## config.mk

```make
export PLATFORM = ihp-sg13g2
export DESIGN_NAME = alu_result_writeback
export DESIGN_NICKNAME = d
export VERILOG_FILES = /design/src/rtl/alu_pkg.sv /design/src/rtl/alu_flag_gen.sv /design/src/rtl/alu_result_writeback.sv
export SDC_FILE = /design/constraint.sdc
export NUM_CORES = 1
export LEC_CHECK = 0
export BUFFER_PORTS_ARGS = -buffer_cell sg13g2_buf_2
export CAP_MARGIN = 10
export CORE_ASPECT_RATIO = 1.75
export CORE_MARGIN = 20
export CORE_UTILIZATION = 50
export DETAILED_ROUTE_END_ITERATION = 16
export PLACE_DENSITY = 0.84
export REMOVE_ABC_BUFFERS = 1
export SETUP_SLACK_MARGIN = 0.3
export SYNTH_ARGS = -nofsm -noshare
export SYNTH_HDL_FRONTEND = slang
export SYNTH_SLANG_ARGS = --single-unit
export TNS_END_PERCENT = 10
```

## constraint.sdc

```tcl
create_clock -name i_clk -period 1.6 [get_ports i_clk]
set_input_delay 0.32 -clock i_clk [delete_from_list [all_inputs] [get_ports i_clk]]
set_output_delay 0.32 -clock i_clk [all_outputs]
set_load 0.01 [all_outputs]
```

## src/rtl/alu_pkg.sv

```systemverilog
// Shared ALU definitions: opcode map, writeback FSM encoding and opcode helpers.
package alu_pkg;

  localparam logic [4:0] OP_ADD  = 5'd1;
  localparam logic [4:0] OP_SUB  = 5'd2;
  localparam logic [4:0] OP_MUL  = 5'd3;
  localparam logic [4:0] OP_DIV  = 5'd4;
  localparam logic [4:0] OP_AND  = 5'd5;
  localparam logic [4:0] OP_OR   = 5'd6;
  localparam logic [4:0] OP_XOR  = 5'd7;
  localparam logic [4:0] OP_SLL  = 5'd8;
  localparam logic [4:0] OP_SRL  = 5'd9;
  localparam logic [4:0] OP_SRA  = 5'd10;
  localparam logic [4:0] OP_SLT  = 5'd11;
  localparam logic [4:0] OP_SLTU = 5'd12;
  localparam logic [4:0] OP_NOR  = 5'd13;
  localparam logic [4:0] OP_XNOR = 5'd14;
  localparam logic [4:0] OP_NOT  = 5'd15;

  typedef enum logic [1:0] {
    StIdle       = 2'd0,
    StSendSingle = 2'd1,
    StSendLo     = 2'd2,
    StSendHi     = 2'd3
  } wb_state_t;

  // True for opcodes whose 2*DATA_W result is written back as LO then HI.
  function automatic logic is_two_beat(input logic [4:0] op,
                                       input logic [4:0] mul_op = OP_MUL,
                                       input logic [4:0] div_op = OP_DIV);
    return (op == mul_op) || (op == div_op);
  endfunction

endpackage

```

## src/rtl/alu_flag_gen.sv

```systemverilog
// Zero/negative flag computation for the final writeback beat.
// Two-beat results: zero over HI and LO, sign from HI. Single-beat: LO only.
module alu_flag_gen
  import alu_pkg::*;
#(
  parameter int unsigned DATA_W = 32
) (
  input  logic [DATA_W-1:0] i_lo,
  input  logic [DATA_W-1:0] i_hi,
  input  logic              i_two_beat,
  output logic              o_zero,
  output logic              o_neg
);

  // Select flag sources by result width.
  always_comb begin
    o_zero = (i_lo == '0);
    o_neg  = i_lo[DATA_W-1];
    if (i_two_beat) begin
      o_zero = (i_lo == '0) && (i_hi == '0);
      o_neg  = i_hi[DATA_W-1];
    end
  end

endmodule

```

## src/rtl/alu_result_writeback.sv

```systemverilog
// ALU result writeback sequencer: holds one 2*DATA_W result and emits it as one
// beat (single-width ops) or LO-then-HI beats (MUL/DIV) with valid/ready on both sides.
// Optional flag generation is enabled by defining WB_FLAGS_EN.
module alu_result_writeback
  import alu_pkg::*;
#(
  parameter int unsigned DATA_W = 32,
  parameter int unsigned REG_AW = 4,
  parameter logic [4:0]  MUL_OP = OP_MUL,
  parameter logic [4:0]  DIV_OP = OP_DIV
) (
  input  logic                i_clk,
  input  logic                i_clr,
  input  logic                i_res_valid,
  output logic                o_res_ready,
  input  logic [2*DATA_W-1:0] i_alu_c,
  input  logic [4:0]          i_alu_opcode,
  input  logic [REG_AW-1:0]   i_dest_reg,
  output logic                o_wb_valid,
  input  logic                i_wb_ready,
  output logic [DATA_W-1:0]   o_wb_data,
  output logic [REG_AW-1:0]   o_wb_reg,
  output logic                o_wb_lo,
  output logic                o_wb_hi,
  output logic                o_busy,
  output logic                o_flag_z,
  output logic                o_flag_n
);

  wb_state_t             r_state;
  wb_state_t             w_state_d;
  logic [2*DATA_W-1:0]   r_res;
  logic [REG_AW-1:0]     r_dest;
  logic [DATA_W-1:0]     r_wb_data;
  logic [DATA_W-1:0]     w_wb_data_d;
  logic [REG_AW-1:0]     r_wb_reg;
  logic [REG_AW-1:0]     w_wb_reg_d;
  logic                  w_accept;
  logic [2*DATA_W-1:0]   w_res_next;
  logic [REG_AW-1:0]     w_dest_next;

  // Opcode 0 and >15 are accepted but produce no beat.
  function automatic wb_state_t decode_op(input logic [4:0] op);
    if (is_two_beat(op, MUL_OP, DIV_OP)) begin
      return StSendLo;
    end else if ((op != 5'd0) && (op <= OP_NOT)) begin
      return StSendSingle;
    end else begin
      return StIdle;
    end
  endfunction

  assign o_wb_valid = (r_state != StIdle);
  assign o_busy     = (r_state != StIdle);
  assign o_wb_lo    = (r_state == StSendLo);
  assign o_wb_hi    = (r_state == StSendHi);
  assign o_wb_data  = r_wb_data;
  assign o_wb_reg   = r_wb_reg;

  // A final beat retiring this cycle frees the holding register for a new result.
  assign o_res_ready = (r_state == StIdle) ||
                       (((r_state == StSendSingle) || (r_state == StSendHi)) && i_wb_ready);
  assign w_accept    = i_res_valid && o_res_ready;
  assign w_res_next  = w_accept ? i_alu_c : r_res;
  assign w_dest_next = w_accept ? i_dest_reg : r_dest;

  // Next state and next registered beat contents.
  always_comb begin
    w_state_d   = r_state;
    w_wb_data_d = '0;
    w_wb_reg_d  = '0;
    unique case (r_state)
      StIdle: begin
        if (w_accept) w_state_d = decode_op(i_alu_opcode);
      end
      StSendSingle, StSendHi: begin
        if (i_wb_ready) w_state_d = w_accept ? decode_op(i_alu_opcode) : StIdle;
      end
      StSendLo: begin
        if (i_wb_ready) w_state_d = StSendHi;
      end
      default: w_state_d = StIdle;
    endcase
    unique case (w_state_d)
      StSendSingle: begin
        w_wb_data_d = w_res_next[DATA_W-1:0];
        w_wb_reg_d  = w_dest_next;
      end
      StSendLo: w_wb_data_d = w_res_next[DATA_W-1:0];
      StSendHi: w_wb_data_d = w_res_next[2*DATA_W-1:DATA_W];
      default:  w_wb_data_d = '0;
    endcase
  end

  // State, holding register and registered beat outputs.
  always_ff @(posedge i_clk) begin
    if (!i_clr) begin
      r_state   <= StIdle;
      r_res     <= '0;
      r_dest    <= '0;
      r_wb_data <= '0;
      r_wb_reg  <= '0;
    end else begin
      r_state <= w_state_d;
      if (w_accept) begin
        r_res  <= i_alu_c;
        r_dest <= i_dest_reg;
      end
      r_wb_data <= w_wb_data_d;
      r_wb_reg  <= w_wb_reg_d;
    end
  end

`ifdef WB_FLAGS_EN
  logic w_final_done;
  logic w_flag_z;
  logic w_flag_n;
  logic r_flag_z;
  logic r_flag_n;

  // r_res still holds the retiring result even if a new one loads this edge.
  assign w_final_done = i_wb_ready &&
                        ((r_state == StSendSingle) || (r_state == StSendHi));

  alu_flag_gen #(
    .DATA_W(DATA_W)
  ) u_flag_gen (
    .i_lo      (r_res[DATA_W-1:0]),
    .i_hi      (r_res[2*DATA_W-1:DATA_W]),
    .i_two_beat(r_state == StSendHi),
    .o_zero    (w_flag_z),
    .o_neg     (w_flag_n)
  );

  // Flags update on final-beat completion and hold otherwise.
  always_ff @(posedge i_clk) begin
    if (!i_clr) begin
      r_flag_z <= 1'b0;
      r_flag_n <= 1'b0;
    end else if (w_final_done) begin
      r_flag_z <= w_flag_z;
      r_flag_n <= w_flag_n;
    end
  end

  assign o_flag_z = r_flag_z;
  assign o_flag_n = r_flag_n;
`else
  assign o_flag_z = 1'b0;
  assign o_flag_n = 1'b0;
`endif

endmodule

```

After elaboration in Yosys (flattened, before gate mapping)
Index checks and enable logic that the tools add are counted.
{ "totals": {"register_bits": 106, "in_bits": 77, "out_inout_bits": 43, "wordCells": 36} }
{ "op_classes": {"n_lt_le_gt_ge": 1, "n_eq_ne": 8, "n_mux": 10, "n_reduce_logical": 12} }
{ "op_table": {"columns": ["op", "count"], "rows": [
  ["$mux 64", 1],
  ["$pmux 32 s2", 1],
  ["$mux 2", 5],
  ["$eq 2x2->1 const B", 4],
  ["$pmux 2 s3", 1],
  ["$eq 5x2->1 const B", 1],
  ["$eq 5x3->1 const B", 1],
  ["$le 5x4->1 const B", 1],
  ["$reduce_bool 5->1", 1],
  ["$eq 2x1->1 const B", 2],
  ["$mux 4", 1],
  ["$reduce_or 2->1", 2],
  ["$logic_and 1x1->1", 3],
  ["$logic_or 1x1->1", 3],
  ["$logic_not 2->1", 1],
  ["$reduce_and 2->1", 1],
  ["$reduce_bool 2->1", 1],
  ["$mux 1", 1]
]} }

Logic depth before layout (Yosys ltp)
Gate-level depths: netlist of run 1.
{ "logic_depth": {"depth_word": 11, "mapped_depth": 7, "mapped_depth_nobuf": 5} }

Worst setup path after synthesis of run 1
No wires, ideal clock.
{ "synth_path": {"path_type": "input to register", "start": "input i_wb_ready", "end": "register r_wb_reg[0], in the netlist o_wb_reg[0]", "setup_time_ns": 0.122, "arrival_ns": 0.999, "required_time_ns": 1.478, "setup_slack_ns": 0.479, "path_stages": 7, "n_path_buf": 2, "cell_sequence": "nand2b_2 -> nand3_1 -> buf_8 -> buf_16 -> mux2_1 -> and2_1 -> nor2b_1"} }
{ "synth_between": {"elab_chain_len": 8, "elab_cells_between_ends": 11, "classes_between": "eq/ne: 1; mux: 6; reduce/logical: 4"} }
{ "synth_rtl": {"columns": ["item", "line_no", "rtl"], "rows": [
  ["from (decl)", "alu_result_writeback.sv:20", "input logic i_wb_ready,"],
  ["$logic_and 1x1->1", "alu_result_writeback.sv:62", "(((r_state == StSendSingle) || (r_state == StSendHi)) && i_wb_ready);"],
  ["$logic_or 1x1->1", "alu_result_writeback.sv:61", "assign o_res_ready = (r_state == StIdle) ||"],
  ["$logic_and 1x1->1", "alu_result_writeback.sv:63", "assign w_accept = i_res_valid && o_res_ready;"],
  ["$mux 2 (2 in a row)", "alu_result_writeback.sv:77", "if (i_wb_ready) w_state_d = w_accept ? decode_op(i_alu_opcode) : StIdle;"],
  ["$pmux 2 s3", "alu_result_writeback.sv:72", "unique case (r_state)"],
  ["$eq 2x1->1", "alu_result_writeback.sv:84", "unique case (w_state_d)"],
  ["$reduce_and 2->1 (no source line)", null, null],
  ["to (signal assigned)", "alu_result_writeback.sv:110", "r_wb_reg <= w_wb_reg_d;"],
  ["to (decl)", "alu_result_writeback.sv:36", "logic [REG_AW-1:0] r_wb_reg;"]
]} }
Several ways; a longest one is shown, not always the timed one.
A chain may end at the register's enable or synchronous reset.

Worst setup path in the final report of run 1
{ "layout_path": {"start": "register r_state[0]", "end": "register r_wb_data[23], in the netlist o_wb_data[23]"} }
{ "layout_between": {"elab_chain_len": 11, "elab_cells_between_ends": 20, "classes_between": "eq/ne: 6; mux: 7; reduce/logical: 7"} }
{ "layout_rtl": {"columns": ["item", "line_no", "rtl"], "rows": [
  ["from (decl)", "alu_result_writeback.sv:30", "wb_state_t r_state;"],
  ["from (signal assigned)", "alu_result_writeback.sv:98", "r_state <= StIdle;"],
  ["from (signal assigned)", "alu_result_writeback.sv:104", "r_state <= w_state_d;"],
  ["$eq 2x1->1 / $eq 2x2->1 (equally long branches)", "alu_result_writeback.sv:62, alu_result_writeback.sv:72", null],
  ["$logic_or 1x1->1", "alu_result_writeback.sv:62", null],
  ["$logic_and 1x1->1", "alu_result_writeback.sv:62", null],
  ["$logic_or 1x1->1", "alu_result_writeback.sv:61", null],
  ["$logic_and 1x1->1", "alu_result_writeback.sv:63", null],
  ["$mux 2 (2 in a row)", "alu_result_writeback.sv:77", null],
  ["$pmux 2 s3", "alu_result_writeback.sv:72", null],
  ["$eq 2x2->1 / $eq 2x1->1 (equally long branches)", "alu_result_writeback.sv:84", null],
  ["$reduce_or 2->1 (no source line)", null, null],
  ["$pmux 32 s2 (*)", "alu_result_writeback.sv:84", null],
  ["to (signal assigned)", "alu_result_writeback.sv:109", "r_wb_data <= w_wb_data_d;"],
  ["to (decl)", "alu_result_writeback.sv:34", "logic [DATA_W-1:0] r_wb_data;"]
]} }
Mark *: on every way between the ends. The rest lies on a longest branch, timed or not.

==> results of run 1 <==
-- cell families (layout without fill, tap and decap cells) --
kind of cell,Yosys count,count (layout)
other,2,108
AND/OR/NAND/NOR,128,128
multiplexers,68,68
buffers and inverters,35,185
AO/OA/AOI/OAI,42,42
flip-flops,106,106
-- repair_timing --
action / 4_1_cts / 5_1_grt
setup endpoints to repair: 24 / 68
pin swaps: 0 / 1
gates resized for setup: 2 / 14
setup buffers: 0 / 0
endpoints found under the hold margin: 0 / 0
-- final timing paths --
path | start | end | cells after the start
max reg2reg | r_state[0]$_SDFF_PN0_ | o_wb_data[23]$_SDFF_PN0_ | 7
min reg2reg | r_res[53]$_SDFF_PN0_ | o_wb_data[21]$_SDFF_PN0_ | 2
max | r_state[0]$_SDFF_PN0_ | o_wb_data[23]$_SDFF_PN0_ | 7
min | i_clr | r_res[17]$_SDFF_PN0_ | 2
-- metrics by stage --
stage | setup slack (ps) | cells
global placement | 131.4 | 614
CTS | 241.2 | 637
finish | 382.2 | 637
detailed placement | 80.73 | 614
global route | 280.6 | 637
floorplan | -1609 | 457
-- cell type report --
cell class	count	area (µm²)
clock buffer	17	749.3
clock inverter	6	32.66
fill	784	5380
inverter	5	27.22
multi-input combinational	238	2785
sequential	106	5196
tie	108	783.8
timing repair buffer	157	1412
-- cells in the mapped netlist, types with 2 or more instances --
master / number / area [µm²]
buf_16: 4 / 181.4
buf_8: 7 / 165.1
o21ai_1: 3 / 27.22
nand2_1: 2 / 14.52
mux2_1: 68 / 1234
nor3_1: 5 / 45.36
a22oi_1: 32 / 347.2
nor2b_1: 4 / 36.29
nand2b_1: 3 / 27.22
buf_1: 14 / 101.6
dfrbpq_1: 106 / 5193
inv_1: 5 / 27.22
and2_1: 70 / 635.0
or2_1: 2 / 18.14
a21oi_1: 5 / 45.36
nor2_1: 38 / 275.8
buf_2: 5 / 45.36
-- power breakdown --
part,internal [mW],switching [mW]
sequential,3.74,0.0323
clock,1.51,0.733
combinational,0.257,0.219
-- routing by layer --
layer / vias up / global-route usage / part of all wire
Metal5: - / 0 / 0.00068
Metal4: 3 / 0.001425 / 0.024
Metal3: 61 / 0.09810 / 0.38
Metal2: 1408 / 0.2261 / 0.60
Metal1: 1776 / - / -
-- cell usage in the layout, fill, tap and decap left out, drive strengths merged --
master  Yosys  layout
mux2       68      68
nor3        5       5
dfrbpq    106     106
o21ai       3       3
or2         2       2
nand3       1       1
a221oi      1       1
a22oi      32      32
or3         1       1
nand2       2       2
inv         5      11
a21oi       5       5
tielo       1       2
nand3b      1       1
buf        30     174
a21o        1       1
tiehi       1     106
nor2b       4       4
and2       70      70
nand2b      4       4
nor2       38      38
==> results.cfg, run 1 <==
[worst_setup_path]
arrival_ps = 1380
setup.worst_path.end_class = flop
cp_slowest_cell = dfrbpq_2
rrSetupSlack_ps = 380
worstPathRequired_ps = 1760
path_buf_inv = 2
cp_max_fo = 8
slowest_delay_ps = 220
crit_chain = nand2b_1 -> nand3_1 -> buf_4 -> buf_1 -> mux2_1 -> a22oi_1 -> nor2_1
cp-start-kind = flop
critPathKind = flop to flop
path_delay_family = simple AND/OR/NAND/NOR gates

[final_layout]
largest-register = r_res
largest_reg_flops = 64
syn2layout_area_growth_pct = 29.08
post-route-util = 0.6713
antenna_cells = 0
design_area_um2 = 10990
nets = 710
drive_gt1_frac = 0.2402

[die]
die_area_um2 = 29470
die_w_um = 138.6
initial_core_util = 0.5201
ios = 120
core-area_um2 = 16370
rows = 44
tap_cells = 0
fp.dieH_um = 212.6

[yosys]
synth_comb_area_leader = multiplexers
synth_compound_area_frac = 0.05252
yosysUniqueCellTypes = 25
synth_ff_type = dfrbpq_1
ys_ff_latch = 106
synth_area_um2 = 8511
synthCells = 381
seq_area_frac_synth = 0.6102
synthSimpleGateAreaFrac = 0.1294
avgSynthCellArea_um2 = 22.34
ys_warn_count = 1
synthXorXnorAreaFrac = 0
synth_mux_area_frac = 0.1450

[routing]
wl_metal2_um = 9632
metal4WireLength_um = 392
ant_nets = 0
first_iter_violations = 240
drtPass1Iterations = 4
wl_per_cell_um = 25.34
drc = 0
viasPerCell = 5.099
vias = 3248
wirelength_um = 16140
wl_metal3_um = 6107

[timing]
layout_min_cycle_time_ps = 1218
tightest_slew_ps = 255.0
max_freq_mhz = 821.2
hold_violations = 0
drv_slew = 0
setup_viol = 0
holdWs_ps = 224.9
drv_fanout = 1
skew_ps = 3.445
slew_headroom = 0.8983
setup_tns_ps = 0
rsz0062_at_grt = yes
finalCritPeriodShare = 0.7611

[place]
dpl.hpwl_um = 12810
dpl-instance-area_um2 = 10160
place_congestion = 0.5600
io_buffers = 117

[clocking]
cts_sinks = 106
cts_inserted_buffers = 17
tritoncts = built
cts_buffer_depth = 2
cts_hold_buf = 0
clkTransAtPathRegs_ps = 30
clock_latency_ps = 300
h-tree-depth = 4
cts-root-buf = buf_8

[power_and_ir_drop]
powerDensity_nw_per_um2 = 590.8
total_power_mw = 6.490
power.leakage_nw = 407.3
ir_drop_mv = 6.467

[global_route]
grt_usage = 0.07716
antenna_found_initial = 0
grt_max_degree = 17
grt_first_pass_wirelength_um = 24630
overflow = 0
grt_pass1_vias = 3439

[run_status]
violations = max-fanout violations
status = finished, violations left

[run]
maxCapViolCount = 0

[min_path]
hold_path_class = primary input to flop
No activity file was read; power rests on OpenSTA's default activity.
==> run 2, diff against run 1 <==
Clock period 1.6 ns to 1.2 ns, I/O delays scaled along.
==> run 2 against run 1 <==
The run still ends with max-fanout violations unresolved. Combinational power up 63%. Count of clock-buffer cells in the layout did not move. Cell area increased by 6.0%. Clock skew about the same. Power grew 36%. Fmax rose by 7.0%. Critical path type unchanged. Highest routed layer is now Metal4.
==> results.cfg, run 2 (synthesis gave the netlist of run 1 again) <==
[run_status]
status = finished, violations left
violations = max-fanout violations

[routing]
vias = 3379
first_iter_violations = 157
metal4WireLength_um = 243
ant_nets = 0
drtPass1Iterations = 4
wl_metal3_um = 6127
wl_per_cell_um = 24.82
wirelength_um = 16530
wl_metal2_um = 10160
viasPerCell = 5.074
drc = 0
dr.max_layer_used = Metal4

[timing]
slew_headroom = 0.8730
tightest_slew_ps = 318.5
setup_viol = 0
layout_min_cycle_time_ps = 1138
drv_fanout = 1
rsz0062_at_grt = yes
setup_tns_ps = 0
holdWs_ps = 186.6
max_freq_mhz = 879.0
drv_slew = 0
skew_ps = 3.905
finalCritPeriodShare = 0.9481
hold_violations = 0

[die]
ios = 120
fp.dieH_um = 212.6
die_area_um2 = 29470
die_w_um = 138.6
initial_core_util = 0.5201
tap_cells = 0
core-area_um2 = 16370
rows = 44

[worst_setup_path]
cp_slowest_cell = dfrbpq_2
slowest_delay_ps = 190
crit_start = r_state[0]$_SDFF_PN0_
crit_chain = nand2b_1 -> nand3_1 -> buf_4 -> buf_8 -> buf_8 -> mux2_1 -> a22oi_1 -> nor2_2
arrival_ps = 1310
reg2reg_from = r_state[0]$_SDFF_PN0_
setup.worst_path.end_class = flop
worstPathRequired_ps = 1370
path_common_cell = buf_8
path_delay_family = buffers and inverters
cp-start-kind = flop
path_buf_inv = 3
critPathKind = flop to flop
cp_max_fo = 8

[global_route]
grt_first_pass_wirelength_um = 25240
grt_usage = 0.07822
overflow = 0
grt_max_degree = 17
antenna_found_initial = 0
grt_pass1_vias = 3700

[final_layout]
post-route-util = 0.7115
fillers = 723
largest-register = r_res
mostFrequentLayoutCell = buf_2
final_cell_mix = 123 x buf_2, 106 x tiehi, 104 x dfrbpq_1
nets = 739
antenna_cells = 0
drive_gt1_frac = 0.2628
stdcell_count = 666
syn2layout_area_growth_pct = 36.81
largest_reg_flops = 64

[place]
io_buffers = 117
place_congestion = 0.5511
dpl.hpwl_um = 13050
dp_cells = 629

[power_and_ir_drop]
powerDensity_nw_per_um2 = 755.6
power.leakage_nw = 389.3
total_power_mw = 8.798
ir_drop_mv = 13.70

[clocking]
tritoncts = built
cts_inserted_buffers = 17
cts-root-buf = buf_8
h-tree-depth = 4
cts_sinks = 106
clkTransAtPathRegs_ps = 30
cts_hold_buf = 0
clock_latency_ps = 290
cts_buffer_depth = 2

[run]
maxCapViolCount = 0

[min_path]
hold_path_class = primary input to flop
hold_start = i_clr
==> run 2: cell types whose count changed in the layout (fill, tap and decap cells not counted), sizes merged <==
| cell | change |
|---|---|
| buf | +29 |
==> run 2: final timing paths <==
kind | endpoint | cells past startpoint | slack, ps
worst min-delay path | r_res[36]$_SDFF_PN0_ | 2 | 190
worst min register to register | o_wb_data[2]$_SDFF_PN0_ | 2 | 300
worst max register to register | o_wb_data[21]$_SDFF_PN0_ | 8 | 60
worst max-delay path | o_wb_data[21]$_SDFF_PN0_ | 8 | 60
==> run 2: worst reg2reg max path: cells and delay by family, from the launching register on <==
family,cells,stage delay (ps)
buffers and inverters,3,310
flip-flops,1,190
AO/OA/AOI/OAI,1,110
AND/OR/NAND/NOR,3,230
multiplexers,1,160
==> run 2: layer usage <==
metal,track usage,vias to the layer above
Metal5,0,-
Metal4,0,0
Metal3,0.1042,49
Metal1,-,1833
Metal2,0.2244,1497
==> run 2: final cells by class <==
| cell class | instances | area (µm²) | share of cell area |
|---|---|---|---|
| repair buffers | 186 | 2058 | 0.1767 |
| tie cells | 108 | 783.8 | 0.06731 |
| clock buffers | 17 | 749.3 | 0.06435 |
| multi-input cells | 238 | 2798 | 0.2403 |
| flip-flops and latches | 106 | 5196 | 0.4462 |
| inverters | 5 | 27.22 | 0.002337 |
| clock inverters | 6 | 32.66 | 0.002805 |
==> run 2: per-stage QoR <==
stage	worst slack (ps)	cell area, µm²
after floorplan	-1944	8787
after global routing	11.11	11640
after detailed placement	-64.67	10540
after global placement	-73.50	10540
after CTS	92.28	11580
final	62.30	11640
==> run 2: power breakdown <==
group / total, mW / switching [mW] / internal, mW
registers: 5.03 / 0.0440 / 4.99
clock network: 2.99 / 0.979 / 2.01
logic: 0.778 / 0.319 / 0.458
total: 8.80 / 1.34 / 7.46
==> run 2: repair_timing <==
action,CTS,global route
setup endpoints to repair,109,109
gates resized for setup,19,5
pin swaps,6,0
setup buffers,11,3
==> run 3, diff against run 2 <==
Settings changed: GPL_TIMING_DRIVEN set to 0, PLACE_DENSITY 0.84 to unset, PLACE_DENSITY_LB_ADDON set to 0.05.
==> run 3 against run 2 <==
Combinational power down 0.9%. First-iteration DRC count down 25%. Routed wire length down 0.81%. Fmax down 4.4%. Global-route usage up 0.058 points. Setup slack worse by 52 ps. The run still ends with max-fanout violations unresolved. Hold slack better by 12 ps. Count of clock-buffer cells in the layout unchanged. Core utilization down 0.71 points. Power about the same. Clock power about the same. Non-clock buffer count down 15.
==> results.cfg, run 3 (synthesis gave the netlist of run 1 again) <==
[worst_setup_path]
reg2reg_from = r_state[0]$_SDFF_PN0_
crit_start = r_state[0]$_SDFF_PN0_
critPathKind = flop to flop
worstPathRequired_ps = 1370
rrSetupSlack_ps = 10
setup.worst_path.end_class = flop
endpoint = o_wb_reg[3]$_SDFF_PN0_
arrival_ps = 1360
cp-start-kind = flop
cp_max_fo = 7
r2r_end = o_wb_reg[3]$_SDFF_PN0_
reg2reg_depth = 8

[final_layout]
mostFrequentLayoutCell = buf_2
post-route-util = 0.7044
nets = 724
syn2layout_area_growth_pct = 35.45
design_area_um2 = 11530
largest_reg_flops = 64
drive_gt1_frac = 0.2657
largest-register = r_res
fillers = 750
final_cell_mix = 123 x buf_2, 106 x tiehi, 104 x dfrbpq_1
antenna_cells = 0

[global_route]
overflow = 0
grt_first_pass_wirelength_um = 25110
antenna_found_initial = 0
grt_usage = 0.07880
grt_pass1_vias = 3540
grt_max_degree = 17

[power_and_ir_drop]
ir_drop_mv = 6.018
power.leakage_nw = 389.9
powerDensity_nw_per_um2 = 763.4

[clocking]
clkTransAtPathRegs_ps = 30
cts_buffer_depth = 2
h-tree-depth = 4
cts_inserted_buffers = 17
cts_sinks = 106
cts-root-buf = buf_8
tritoncts = built
clock_latency_ps = 290

[timing]
slew_headroom = 0.8629
layout_min_cycle_time_ps = 1190
finalCritPeriodShare = 0.9913
tightest_slew_ps = 343.8
drv_fanout = 1
setup_viol = 0
rsz0062_at_grt = yes
hold_violations = 0
skew_ps = 3.288
drv_slew = 0
max_freq_mhz = 840.6

[place]
io_buffers = 117
dpl.hpwl_um = 12730
place_congestion = 0.5539
dpl-instance-area_um2 = 10120

[routing]
drtPass1Iterations = 4
wirelength_um = 16400
viasPerCell = 4.952
wl_per_cell_um = 25.19
ant_nets = 0
first_iter_violations = 117
drc = 0
vias = 3224

[die]
core-area_um2 = 16370
die_w_um = 138.6
die_area_um2 = 29470
ios = 120
tap_cells = 0
initial_core_util = 0.5201
rows = 44
fp.dieH_um = 212.6

[run_status]
violations = max-fanout violations
status = finished, violations left

[run]
maxCapViolCount = 0

[min_path]
hold_path_class = primary input to flop
hold_start = i_wb_ready
==> run 3: cell count changes in the layout (fill, tap and decap cells not counted), sizes merged <==
cell and delta:
buf -15
==> run 3: metrics by stage <==
step	hold WS, ps	cells	TNS [ps]	setup WS, ps	total power [mW]
floorplan	282.4	457	-195540	-1944	5.515
global placement	285.6	574	-320000	-3181	5.757
detailed placement	292.2	612	-45830	-643.3	5.690
CTS	180.9	644	0	10.43	8.810
global route	186.8	651	-1204	-69.17	9.054
finish	198.6	651	0	10.38	8.801
==> run 3: per-layer routing <==
| layer | wire, µm | track usage | vias to the layer above | share of wire |
|---|---|---|---|---|
| Metal1 | - | - | 1812 | - |
| Metal3 | 7164 | 0.1234 | 17 | 0.44 |
| Metal5 | 0 | 0 | - | 0 |
| Metal2 | 9125 | 0.2014 | 1395 | 0.56 |
| Metal4 | 106 | 0 | 0 | 0.0065 |
==> run 3: how the worst min path moves through the flow <==
stage,to,cells after the start
floorplan,o_wb_data[0]$_SDFF_PN0_,2
global placement,o_wb_data[8]$_SDFF_PN0_,2
detailed placement,o_wb_data[6]$_SDFF_PN0_,2
CTS,r_state[1]$_SDFF_PN0_,3
global route,r_res[37]$_SDFF_PN0_,3
finish,r_state[1]$_SDFF_PN0_,3
==> run 3: layout make-up <==
cell class | instances | area [µm²] | area share
clock buffers | 17 | 749.3 | 0.06500
clock inverters | 6 | 32.66 | 0.002833
inverters | 5 | 27.22 | 0.002361
multi-input cells | 238 | 2800 | 0.2428
flip-flops and latches | 106 | 5196 | 0.4507
tie cells | 108 | 783.8 | 0.06799
repair buffers | 171 | 1940 | 0.1682
==> run 3: what timing repair did <==
item,in CTS,in global routing
setup buffers,9,7
hold buffers,0,0
pin swaps,1,6
setup endpoints to repair,109,109
resized for setup,68,15
==> run 3: worst max-delay path, cell delays in order (launching register included) <==
cell and delay [ps]:
dfrbpq_2 220, nand2b_2 100, nand3_1 130, buf_8 140, buf_16 80, buf_16 80
mux2_1 130, and2_1 90, nor2b_2 100
==> run 3: where the power goes <==
group,switching (mW),internal (mW)
logic,0.318,0.453
registers,0.0418,4.99
clock network,0.989,2.01
total,1.35,7.45
